[config.mk]
export PLATFORM = ihp-sg13g2
export DESIGN_NAME = stochastic_decoder
export DESIGN_NICKNAME = d
export VERILOG_FILES = /design/src/rtl/stochastic_decoder.sv
export SDC_FILE = /design/constraint.sdc
export NUM_CORES = 1
export LEC_CHECK = 0
export ABC_AREA = 1
export BUFFER_PORTS_ARGS = -buffer_cell sg13g2_buf_4
export CELL_PAD_IN_SITES_DETAIL_PLACEMENT = 1
export CELL_PAD_IN_SITES_GLOBAL_PLACEMENT = 1
export CORE_ASPECT_RATIO = 0.9
export CORE_MARGIN = 30
export CORE_UTILIZATION = 30
export DETAILED_ROUTE_END_ITERATION = 10
export GPL_TIMING_DRIVEN = 0
export PLACE_DENSITY = 0.54
export SLEW_MARGIN = 25
export SYNTH_ARGS = -nofsm -noshare
export SYNTH_HDL_FRONTEND = slang
export SYNTH_SLANG_ARGS = --single-unit
[constraint.sdc]
create_clock -name clk -period 2.6 [get_ports clk]
set_input_delay 0.26 -clock clk [delete_from_list [all_inputs] [get_ports clk]]
set_output_delay 0.26 -clock clk [all_outputs]
set_load 0.01 [all_outputs]
[src/rtl/stochastic_decoder.sv]
// stochastic_decoder: counts 1s over a window of LENGTH accepted samples.
// Optional free-running mode: define STOCH_DECODER_AUTORESTART_EN.
module stochastic_decoder #(
    parameter int LENGTH = 256
) (
    input  logic                          clk,
    input  logic                          rst,
    input  logic                          start,
    input  logic                          bit_in,
    input  logic                          bit_valid,
    output logic                          busy,
    output logic [$clog2(LENGTH+1)-1:0]   result,
    output logic                          result_valid
);

    localparam int CW = $clog2(LENGTH + 1);
    localparam logic [CW-1:0] LAST = CW'(LENGTH - 1);

    typedef enum logic {
        IDLE,
        ACCUM
    } state_t;

    state_t        state_q, state_d;
    logic [CW-1:0] n_q, n_d;
    logic [CW-1:0] ones_q, ones_d;
    logic [CW-1:0] res_q, res_d;
    logic          rv_q, rv_d;

    // State, counters and result registers
    always_ff @(posedge clk or posedge rst) begin
        if (rst) begin
            state_q <= IDLE;
            n_q     <= '0;
            ones_q  <= '0;
            res_q   <= '0;
            rv_q    <= 1'b0;
        end else begin
            state_q <= state_d;
            n_q     <= n_d;
            ones_q  <= ones_d;
            res_q   <= res_d;
            rv_q    <= rv_d;
        end
    end

    // Next-state: window start, sample accumulation, completion
    always_comb begin
        state_d = state_q;
        n_d     = n_q;
        ones_d  = ones_q;
        res_d   = res_q;
        rv_d    = 1'b0;
        unique case (state_q)
            IDLE: begin
                if (start) begin
                    state_d = ACCUM;
                    n_d     = '0;
                    ones_d  = '0;
                end
            end
            ACCUM: begin
                if (bit_valid) begin
                    if (n_q == LAST) begin
                        // last sample folds straight into the result
                        res_d  = ones_q + CW'(bit_in);
                        rv_d   = 1'b1;
                        n_d    = '0;
                        ones_d = '0;
`ifdef STOCH_DECODER_AUTORESTART_EN
                        state_d = ACCUM;
`else
                        state_d = IDLE;
`endif
                    end else begin
                        n_d    = n_q + 1'b1;
                        ones_d = ones_q + CW'(bit_in);
                    end
                end
            end
            default: state_d = IDLE;
        endcase
    end

    assign busy         = (state_q == ACCUM);
    assign result       = res_q;
    assign result_valid = rv_q;

endmodule

; After elaboration in Yosys (flattened, before gate mapping)
; Cells that the tools add are included.
[word_totals]
latchBits = 0
mem_count = 0
elab_cells = 27
output_inout_bits = 11
rom_bits = 0
register_bits = 29
mem_bits_rw = 0
[op_classes]
div_mod_pow = 0
reduce_logical = 2
n_eq_ne = 3
shift = 0
add_sub_neg = 2
magnitude_cmp = 0
multipliers = 0
bitwise_logic = 1
n_mux = 14
[op_table]
columns = cell, n
row1 = $mux W9, 5
row2 = $pmux W9 S2, 2
row3 = $add A9 B1 Y9, 1
row4 = $add A9 B1 Y9 const B, 1
row5 = $eq A9 B8 Y1 const B, 1
row6 = $mux W1, 6
row7 = $ne A2 B2 Y1 const B, 2
row8 = $reduce_and A3 Y1, 1
row9 = $pmux W1 S2, 1
row10 = $reduce_and A2 Y1, 1
row11 = $not A1 Y1, 1

; Longest topological paths before layout
; Gate-level depths: netlist of the first run.
[logic_depth]
word_depth = 4
depth_mapped = 9

; Worst setup path after synthesis of the first run
; No wires, ideal clock.
[synth_path]
kind = input to register
from = input bit_in
to = register ones_q[8]
t_arrival_ns = 0.973
setup_ns = 0.117
stages = 8
path_slack_ns = 1.510
cell_sequence = nand2_2 > nor3_2 > nand3_1 > nor3_2 > nand3_1 > nand2_2 > nand2_1 > nand2_1
[synth_between]
elab_chain_cells = 4
[synth_rtl]
columns = element, line
row1 = start: declaration, 9  ; input logic bit_in,
row2 = $add A9 B1 Y9, 77  ; ones_d = ones_q + CW'(bit_in);
row3 = $mux W9, 64  ; if (n_q == LAST) begin
row4 = $mux W9, 63  ; if (bit_valid) begin
row5 = $pmux W9 S2, 54  ; unique case (state_q)
row6 = end signal: assignment, 41  ; ones_q <= ones_d;
row7 = end: declaration, 26  ; logic [CW-1:0] ones_q, ones_d;
; Every way passes these cells. The select of a mux whose other input is x is not followed.
; A chain may end at the register's enable or synchronous reset.

; Worst setup path in the final report of the first run
[layout_path]
from = register n_q[0]
to = register res_q[0], in the netlist result[0]
[layout_between]
elab_chain_cells = 2
[layout_rtl]
columns = element, line
row1 = start: declaration, 25  ; logic [CW-1:0] n_q, n_d;
row2 = start signal: assignment, 40  ; n_q <= n_d;
row3 = $eq A9 B8 Y1, 64
row4 = $reduce_and A3 Y1 (no source line), -
row5 = end signal: assignment, 42  ; res_q <= res_d;
row6 = end: declaration, 27  ; logic [CW-1:0] res_q, res_d;
; Every way passes these cells.

==> results.txt, run 1 <==
Status: finished, final reports clean
Data required, critical path: 2710 ps
Residual DRC: 0
Worst endpoint data arrival time: 1550 ps
CP delay by family, top: simple AND/OR/NAND/NOR gates
Netlist cell types: 20
Critical-path top delay cell: dfrbpq_1
Metal4 Routed Length: 25 µm
First DRT Iteration DRCs: 21
Core Util, Final: 0.3601
Final layout net count: 173
Design area: 2803 µm²
Detail Placement HPWL: 3.323 mm
Post-synthesis cell area: 2388 µm²
Worst path cell trace: nand2_1, inv_1, nand3_1, or3_1, nor2_2, buf_4, buf_1, mux2_1
Fin. Hold Viols: 0
Total gr overflow: 0
Worst slew margin: 0.9124
Synth Instances: 135
First-pass GRT wire length: 6.883 mm
Core area: 7784 µm²
Slew @ Worst Pin: 219.7 ps
Metal2 wire length: 2.342 mm
Hold Path Class: primary input to flop
Drt pass-1 iters: 4
H-Tree Depth: 3
Setup bufs post-CTS: 0
TritonCTS clock tree: built
Setup crit end: result[0]
Area share of the largest cell type after synthesis: 0.5950
Number of synthesized register bits: 29
DP Area: 2656 µm²
Port bufs: 15
Static leakage: 309.7 nW
Clock transition at path regs: 40 ps
Final GP Congestion: 0.4817
Max Slew Vio Count: 0
Setup TNS: 0 ps
MaxCap Viol Count: 0
CTS resizes: 0
Ys Warns: 1
Tmin final: 1442 ps
Metal3 wire len: 1.904 mm
Initial Util: 0.3068
Largest net degree at the start of global routing: 9
FF-to-FF End: result[0]
Clock Sinks: 29
Critical path origin: n_q[0]
Post-synth top area cell: dfrbpq_1
Cts hold-fix bufs: 0
R2r startpoint: n_q[0]
Clk root buf: buf_4
Via density: 5.633
Ports: 16
Slowest stage delay, CP: 220 ps
RSZ-0062 raised after global routing: false
Initial antenna violation count: 0
Antenna cells: 0
WL final: 4.272 mm
Area delta synth->final: 17.40%
Total number of vias: 952
Fraction of layout cells with a size suffix above 1: 0.2249
Clock skew: 2.945 ps
Worst R2R Path Depth: 8
TAP cells: 0
Mapped Nets: 140
Worst skew pair latency: 220 ps
Final worst-path cycle share: 0.5546
Max Clock Freq: 693.5 MHz
CP Launch Type: flop
Die X: 154.0 µm
Register area share after synthesis: 0.5950
Setup violations, final: 0
Area contributors post-synth: dfrbpq_1, nand2_1, mux2_1, o21ai_1, inv_1
Crit-path max FO: 8
Die H: 144.6 µm
Num rows: 22
Reg2reg setup slack: 1160 ps
Setup CP Type: flop to flop
Crit. path cell count: 8
CP endpoint kind: flop
Average cell area after synthesis: 17.69 µm²
Pins over their fanout limit: 0
Die area: 22,280 µm²
Post-route ant nets: 0
GRT Overall Usage: 0.02913
Max IR drop VDD: 1.888 mV
Vias in the first global route: 1,095
PD cells: 425.8 nW/µm²
Buf/Inv on CP: 3
WL/cell: 25.28 µm
Clock Path Buffers: 2
CTS buffer count: 9
## flip-flops by register name, indices dropped and copies added (netlist names)
register / cells
n_q: 9
ones_q: 9
result_valid: 1
result: 9
busy: 1
## per-layer routing
| metal | share of wire | up-vias | track usage |
|---|---|---|---|
| Metal5 | 0 | - | 0 |
| Metal4 | 0.0059 | 0 | 0 |
| Metal3 | 0.45 | 4 | 0.04798 |
| Metal2 | 0.55 | 418 | 0.07094 |
| Metal1 | - | 530 | - |
## synthesized netlist by cell type
library cell and n:
nand4_1 1, nor2b_2 1, nor3_1 5, o21ai_1 12, xnor2_1 4, nand2_2 3
nor2b_1 5, dfrbpq_1 29, xor2_1 1, mux2_1 6, nor3_2 2, nor2_1 10
nor2_2 4, inv_2 3, a21oi_1 7, nand2_1 18, inv_1 17, buf_4 1
nand3_1 5, or3_1 1
## tightest hold or removal path: stages
cell and delay (ps):
buf_4 60, inv_1 50, a21oi_1 70
## worst min-delay path by stage
stage / from / endpoint / slack [ps] / cells after the start
finish: start / busy / 250 / 3
floorplan: n_q[8] / n_q[8] / 260 / 1
CTS: start / busy / 240 / 3
global placement: n_q[8] / n_q[8] / 270 / 1
detailed placement: n_q[8] / n_q[8] / 280 / 1
global route: start / busy / 230 / 3
## area by class of cell
cell class / count / area [µm²]
inverters: 20 / 114.3
multi-input cells: 85 / 838.3
repair buffers: 22 / 268.5
flip-flops and latches: 29 / 1421
plain buffers: 1 / 14.52
fillers: 553 / 4981
clock inverters: 3 / 16.33
clock buffers: 9 / 130.6
## through the flow
stage	total power [mW]	instances	hold WS, ps	setup slack, ps
after floorplan	0.9049	135	255.4	1510
after global routing	1.254	169	232.7	1024
after global placement	0.9544	150	272.9	1274
after detailed placement	0.9668	157	275.1	1121
after CTS	1.209	169	237.9	1114
final	1.194	169	246.7	1158
## cells in the final DEF (no fill, tap or decap), drive strengths merged
cell type and n:
xor2 1, o21ai 12, mux2 6, nor3 7, dfrbpq 29, or3 1, nand2 21, nor2 14
inv 23, nand3 5, nand4 1, xnor2 4, a21oi 7, nor2b 6, buf 32
## report_power, final
| part | internal (mW) | switching, mW |
|---|---|---|
| clock network | 0.130 | 0.107 |
| registers | 0.742 | 0.0450 |
| logic | 0.0809 | 0.0889 |
## kinds of logic after synthesis
logic type                count (synthesis)  share of synthesized area
and+or+nand+nor                          55                     0.2029
DFF                                      29                     0.5950
buffers and inverters                    21                    0.05395
AOI/OAI and AO/OA                        19                    0.07219
muxes                                     6                    0.04559
xor gates and xnor gates                  5                    0.03040
(Power assumes the default switching activity.)
==> inputs of run 2 (changes only) <==
--- a/config.mk
+++ b/config.mk
@@ -14,7 +14,7 @@
 export CORE_UTILIZATION = 30
 export DETAILED_ROUTE_END_ITERATION = 10
 export GPL_TIMING_DRIVEN = 0
-export PLACE_DENSITY = 0.54
+export PLACE_DENSITY = 0.56
 export SLEW_MARGIN = 25
 export SYNTH_ARGS = -nofsm -noshare
 export SYNTH_HDL_FRONTEND = slang
==> constraint.sdc (replaced) <==
create_clock -name clk -period 1.2 [get_ports clk]
set_input_delay 0.12 -clock clk [delete_from_list [all_inputs] [get_ports clk]]
set_output_delay 0.12 -clock clk [all_outputs]
set_load 0.01 [all_outputs]
==> run 2 against run 1 <==
  * Sequential cell count is the same
  * Sequential power grew 120%
  * Wire length is 3.8% higher
  * Core utilization rose by 2.4 points
  * Non-clock buffer count increased by 16
  * Global-route usage unchanged
  * Die area stayed put
  * Register-to-register slack worse by 1100 ps
  * Clock power is 120% higher
  * Critical endpoint is now result[8]
  * Maximum frequency up 22%
  * First-iteration DRC count is 81% higher
==> results.txt, run 2 (synthesis gave the netlist of run 1 again) <==
Status: finished, final reports clean
Clk root buf: buf_4
Port bufs: 15
Worst skew pair latency: 220 ps
Tmin final: 1181 ps
PD cells: 879.6 nW/µm²
CTS buffer count: 9
P_sw: 0.5375 mW
DP Area: 2656 µm²
Initial antenna violation count: 0
Slew @ Worst Pin: 239.6 ps
Pins over their fanout limit: 0
CP endpoint kind: flop
Final GP Congestion: 0.4803
Static leakage: 300.7 nW
Hold Path Class: primary input to flop
Critical path origin: ones_q[0]
RSZ-0062 raised after global routing: true
Part of the power in registers: 0.650
Max IR drop VDD: 3.721 mV
Setup TNS: 0 ps
Total number of vias: 1,014
TAP cells: 0
GRT Overall Usage: 0.02913
First DRT Iteration DRCs: 38
Die area: 22,280 µm²
Clock Sinks: 29
Num rows: 22
Post-route ant nets: 0
Total gr overflow: 0
CP Launch Type: flop
Design area: 2988 µm²
Die H: 144.6 µm
Area delta synth->final: 25.15%
First-pass GRT wire length: 6.890 mm
Antenna cells: 0
Most common library cell in the layout ignoring fill and taps: buf_4
Ports: 16
Clock group share of total power: 0.197
Drt pass-1 iters: 4
Die X: 154.0 µm
Final layout net count: 189
Data required, critical path: 1310 ps
Worst Min Path Start: start
Max Slew Vio Count: 0
Clock skew: 4.580 ps
Max Clock Freq: 846.7 MHz
Crit-path max FO: 4
Commonest non-fill, non-tap cells in the layout: buf_4, dfrbpq_1, inv_1, buf_1, nand2_1
Cts hold-fix bufs: 0
Setup CP Type: flop to flop
Detail Placement HPWL: 3.282 mm
Initial Util: 0.3068
R2r startpoint: ones_q[0]
TritonCTS clock tree: built
Clock transition at path regs: 40 ps
Fraction of layout cells with a size suffix above 1: 0.2703
Setup violations, final: 0
Residual DRC: 0
Worst slew margin: 0.9045
Vias in the first global route: 1,063
Clock Path Buffers: 2
Via density: 5.481
Fin. Hold Viols: 0
Worst endpoint data arrival time: 1290 ps
H-Tree Depth: 3
WL final: 4.435 mm
Largest net degree at the start of global routing: 9
Internal power: 2.091 mW
WL/cell: 23.97 µm
MaxCap Viol Count: 0
Switching share of total power: 0.2045
Core area: 7784 µm²
Final worst-path cycle share: 0.9842
Logic pwr share: 0.153
[run 2: what timing repair did]
item | in CTS | in global routing
setup buffers | 5 | 11
cloned | 0 | 0
pin swaps | 3 | 11
setup endpoints to repair | 14 | 15
gates resized for setup | 5 | 11
[run 2: path summary, 6_finish.rpt]
kind,slack [ps],cells after the start,end
hold reg to reg,280,1,n_q[8]
setup / recovery,20,9,result[8]
min in group asynchronous,230,3,result[6]
hold / removal,100,3,busy
setup reg to reg,20,9,result[8]
max in group asynchronous,400,5,result[1]
[run 2: power by group through the flow]
stage                     registers [mW]  logic, mW  clock network [mW]
after detailed placement            1.72      0.375                   0
final                               1.71      0.403               0.518
after floorplan                     1.70      0.261                   0
after CTS                           1.71      0.381               0.541
after global placement              1.71      0.355                   0
after global routing                1.72      0.460               0.576
[run 2: layout make-up]
cell class / count / area (µm²)
Clock inverter: 3 / 16.33
Fill cell: 542 / 4795
Inverter: 20 / 117.9
Timing Repair Buffer: 38 / 415.5
Sequential cell: 29 / 1428
Multi-Input combinational cell: 85 / 856.4
Buffer: 1 / 23.59
Clock buffer: 9 / 130.6
[run 2: critical path: stages, from the launching register on]
cell	delay, ps
dfrbpq_2	190
nand2_2	70
nor3_2	170
nand3_1	110
buf_4	110
nor3_2	140
nand3_1	130
nand2_2	60
nand2_1	60
nand2_1	30
[run 2: metrics by stage]
| stage | hold slack [ps] | std cells | total power, mW | utilization | setup slack, ps |
|---|---|---|---|---|---|
| floorplan | 248.5 | 135 | 1.961 | - | 137.3 |
| global placement | 268.4 | 150 | 2.065 | 0.3347 | -20.46 |
| detailed placement | 269.1 | 157 | 2.093 | 0.3413 | -247.4 |
| CTS | 89.14 | 174 | 2.628 | 0.3676 | 3.626 |
| global route | 86.78 | 185 | 2.760 | 0.3839 | -64.73 |
| finish | 95.58 | 185 | 2.628 | 0.3839 | 18.93 |
[run 2: metal layers]
layer | wire, µm | global-route usage | vias up
Metal5 | 26 | 0 | -
Metal4 | 129 | 0.001599 | 2
Metal3 | 1749 | 0.04454 | 19
Metal2 | 2530 | 0.07374 | 437
Metal1 | - | - | 556
==> inputs of run 3 (changes only) <==
==> config.mk (replaced) <==
export PLATFORM = ihp-sg13g2
export DESIGN_NAME = stochastic_decoder
export DESIGN_NICKNAME = d
export VERILOG_FILES = /design/src/rtl/stochastic_decoder.sv
export SDC_FILE = /design/constraint.sdc
export NUM_CORES = 1
export LEC_CHECK = 0
export ABC_AREA = 0
export BUFFER_PORTS_ARGS = -buffer_cell sg13g2_buf_4
export CELL_PAD_IN_SITES_DETAIL_PLACEMENT = 1
export CELL_PAD_IN_SITES_GLOBAL_PLACEMENT = 1
export CORE_ASPECT_RATIO = 0.9
export CORE_MARGIN = 30
export CORE_UTILIZATION = 43
export DETAILED_ROUTE_END_ITERATION = 10
export GPL_TIMING_DRIVEN = 0
export PLACE_DENSITY = 0.75
export SLEW_MARGIN = 10
export SYNTH_ARGS = -nofsm -noshare
export SYNTH_HDL_FRONTEND = slang
export SYNTH_SLANG_ARGS = --single-unit
==> run 3 against run 2 <==
  * Worst hold slack gained 1.1 ps
  * Via count grew 34%
  * Die area shrank 12%
  * Combinational power shrank 48%
  * Clock skew grew 1.5 ps
  * Maximum frequency is essentially flat
  * Critical path type unchanged
  * Critical path depth shrank 2
  * Final cell count grew 7.0%
  * Register-to-register slack is essentially flat
==> results.txt, run 3 <==
Status: finished, final reports clean
GRT Overall Usage: 0.04260
Hold Path Class: primary input to flop
CP endpoint kind: flop
Antenna cells: 0
Die X: 144.3 µm
Commonest non-fill, non-tap cells in the layout: dfrbpq_1, buf_4, buf_1, nand4_1, nand2_1
CP Launch Type: flop
Main synth FF type: dfrbpq_1
Total number of vias: 1,358
Final cell count without fillers: 198
Clk root buf: buf_4
Final layout net count: 202
Crit-path max FO: 8
TritonCTS clock tree: built
MaxCap Viol Count: 0
Synth Instances: 153
Slew @ Worst Pin: 351.4 ps
Worst endpoint data arrival time: 1280 ps
Worst Min Path Start: bit_in
Pins over their fanout limit: 0
PD cells: 678.1 nW/µm²
Average cell area after synthesis: 17.98 µm²
R2r startpoint: n_q[0]
Max Clock Freq: 846.0 MHz
Core area: 6350 µm²
Worst path cell trace: nand4_1, or4_1, buf_8, nor2_2, buf_8, buf_16, mux2_1
Data required, critical path: 1300 ps
Detail Placement HPWL: 4.059 mm
Die area: 19,610 µm²
Residual DRC: 0
Dpl cells: 178
Via density: 6.859
WL/cell: 29.51 µm
RSZ-0062 raised after global routing: true
Clock Sinks: 29
Fin worst setup slack: 17.93 ps
Min Hold Slack: 96.73 ps
Initial Util: 0.4331
Die H: 135.9 µm
Critical-path top delay cell: or4_1
Setup violations, final: 0
Area contributors post-synth: dfrbpq_1, mux2_1, nand4_1, xnor2_1, nand3_1
Mapped Nets: 158
Number of synthesized register bits: 29
Post-synth top area cell: dfrbpq_1
Post-route ant nets: 0
Setup TNS: 0 ps
Fin. Hold Viols: 0
H-Tree Depth: 3
Drt pass-1 iters: 4
Area delta synth->final: 21.17%
CP delay by family, top: simple AND/OR/NAND/NOR gates
Clock Path Buffers: 2
TAP cells: 0
Port bufs: 15
Clock transition at path regs: 40 ps
Netlist cell types: 27
Count leader, synth: dfrbpq_1
Final Power: 2.260 mW
Total gr overflow: 0
Clock skew: 6.114 ps
Static leakage: 188.6 nW
Initial antenna violation count: 0
Buf/Inv on CP: 3
First DRT Iteration DRCs: 111
Vias in the first global route: 1,384
Top cell by count, worst path: buf_8
Final GP Congestion: 0.4860
CTS buffer count: 9
Synth cell count leaders: dfrbpq_1, nand4_1, nand2_1
Max Slew Vio Count: 0
DP Area: 3041 µm²
Worst skew pair latency: 220 ps
Core Util, Final: 0.5249
First-pass GRT wire length: 9.194 mm
Slowest stage delay, CP: 240 ps
Ports: 16
Post-synthesis cell area: 2751 µm²
Max IR drop VDD: 3.734 mV
Largest net degree at the start of global routing: 9
Dpl ws: -461.3 ps
Fraction of layout cells with a size suffix above 1: 0.2172
Ys Warns: 1
Num rows: 20
Critical path origin: n_q[0]
Register area share after synthesis: 0.5165
Design area: 3333 µm²
Final worst-path cycle share: 0.9851
Area share of the largest cell type after synthesis: 0.5165
Setup CP Type: flop to flop
Tmin final: 1182 ps
Worst slew margin: 0.8598
WL final: 5.843 mm
==> run 3: cell types whose count changed after synthesis, moves of 4 or more <==
cell | before | now
nand2_1 | 18 | 13
xnor2_1 | 4 | 8
nand3_1 | 5 | 11
nand4_1 | 1 | 14
inv_1 | 17 | 7
xor2_1 | 1 | 5
buf_1 | 0 | 4
nor2b_1 | 5 | 1
or4_1 | 0 | 4
o21ai_1 | 12 | 6
mux2_1 | 6 | 10
==> run 3: repair_timing <==
action                                 in CTS  in global routing
setup endpoints to repair                  22                 20
gates cloned                                0                  0
hold buffers                                0                  0
endpoints found under the hold margin       0                  0
resized for setup                          14                  8
pin swaps                                   3                  7
setup buffers                               9                  5
==> run 3: logic make-up (layout without fill, tap and decap cells) <==
logic type,after synthesis,after routing,share of synthesized area
flops,29,29,0.5165
mux,10,10,0.06596
buf+inv,15,60,0.05013
simple gates,70,70,0.2408
xor+xnor,13,13,0.06860
compound gates,16,16,0.05802
==> run 3: worst register-to-register path, stage by stage (launching register included) <==
cell	delay, ps
dfrbpq_2	190
nand4_1	140
or4_1	240
buf_8	90
nor2_2	70
buf_8	100
buf_16	70
mux2_1	160
==> run 3: metal layers <==
metal   vias to the layer above  routed length, µm  GRT usage
Metal1                      658                  -          -
Metal2                      651               3053     0.1173
Metal3                       47               2508    0.06109
Metal4                        2                271          0
Metal5                        -                 10          0
==> run 3: cell type report <==
cell class                      instances  area (µm²)
Buffer                                  5       72.58
Inverter                                7       38.10
Timing Repair Buffer                   36       437.3
Fill cell                             427        3017
Clock inverter                          3       16.33
Multi-Input combinational cell        109        1210
Clock buffer                            9       130.6
Sequential cell                        29        1428
==> run 3: worst paths after layout <==
path	endpoint	slack (ps)	cells after the start
worst min-delay path	ones_q[0]	100	3
worst max-delay path	result[1]	20	7
worst max register to register	result[1]	20	7
worst min register to register	n_q[8]	320	2
max in group asynchronous	result[1]	380	5
min in group asynchronous	result_valid	230	3
==> run 3: power breakdown <==
| group | internal [mW] | switching (mW) |
|---|---|---|
| clock network | 0.281 | 0.250 |
| logic | 0.0961 | 0.115 |
| registers | 1.45 | 0.0668 |
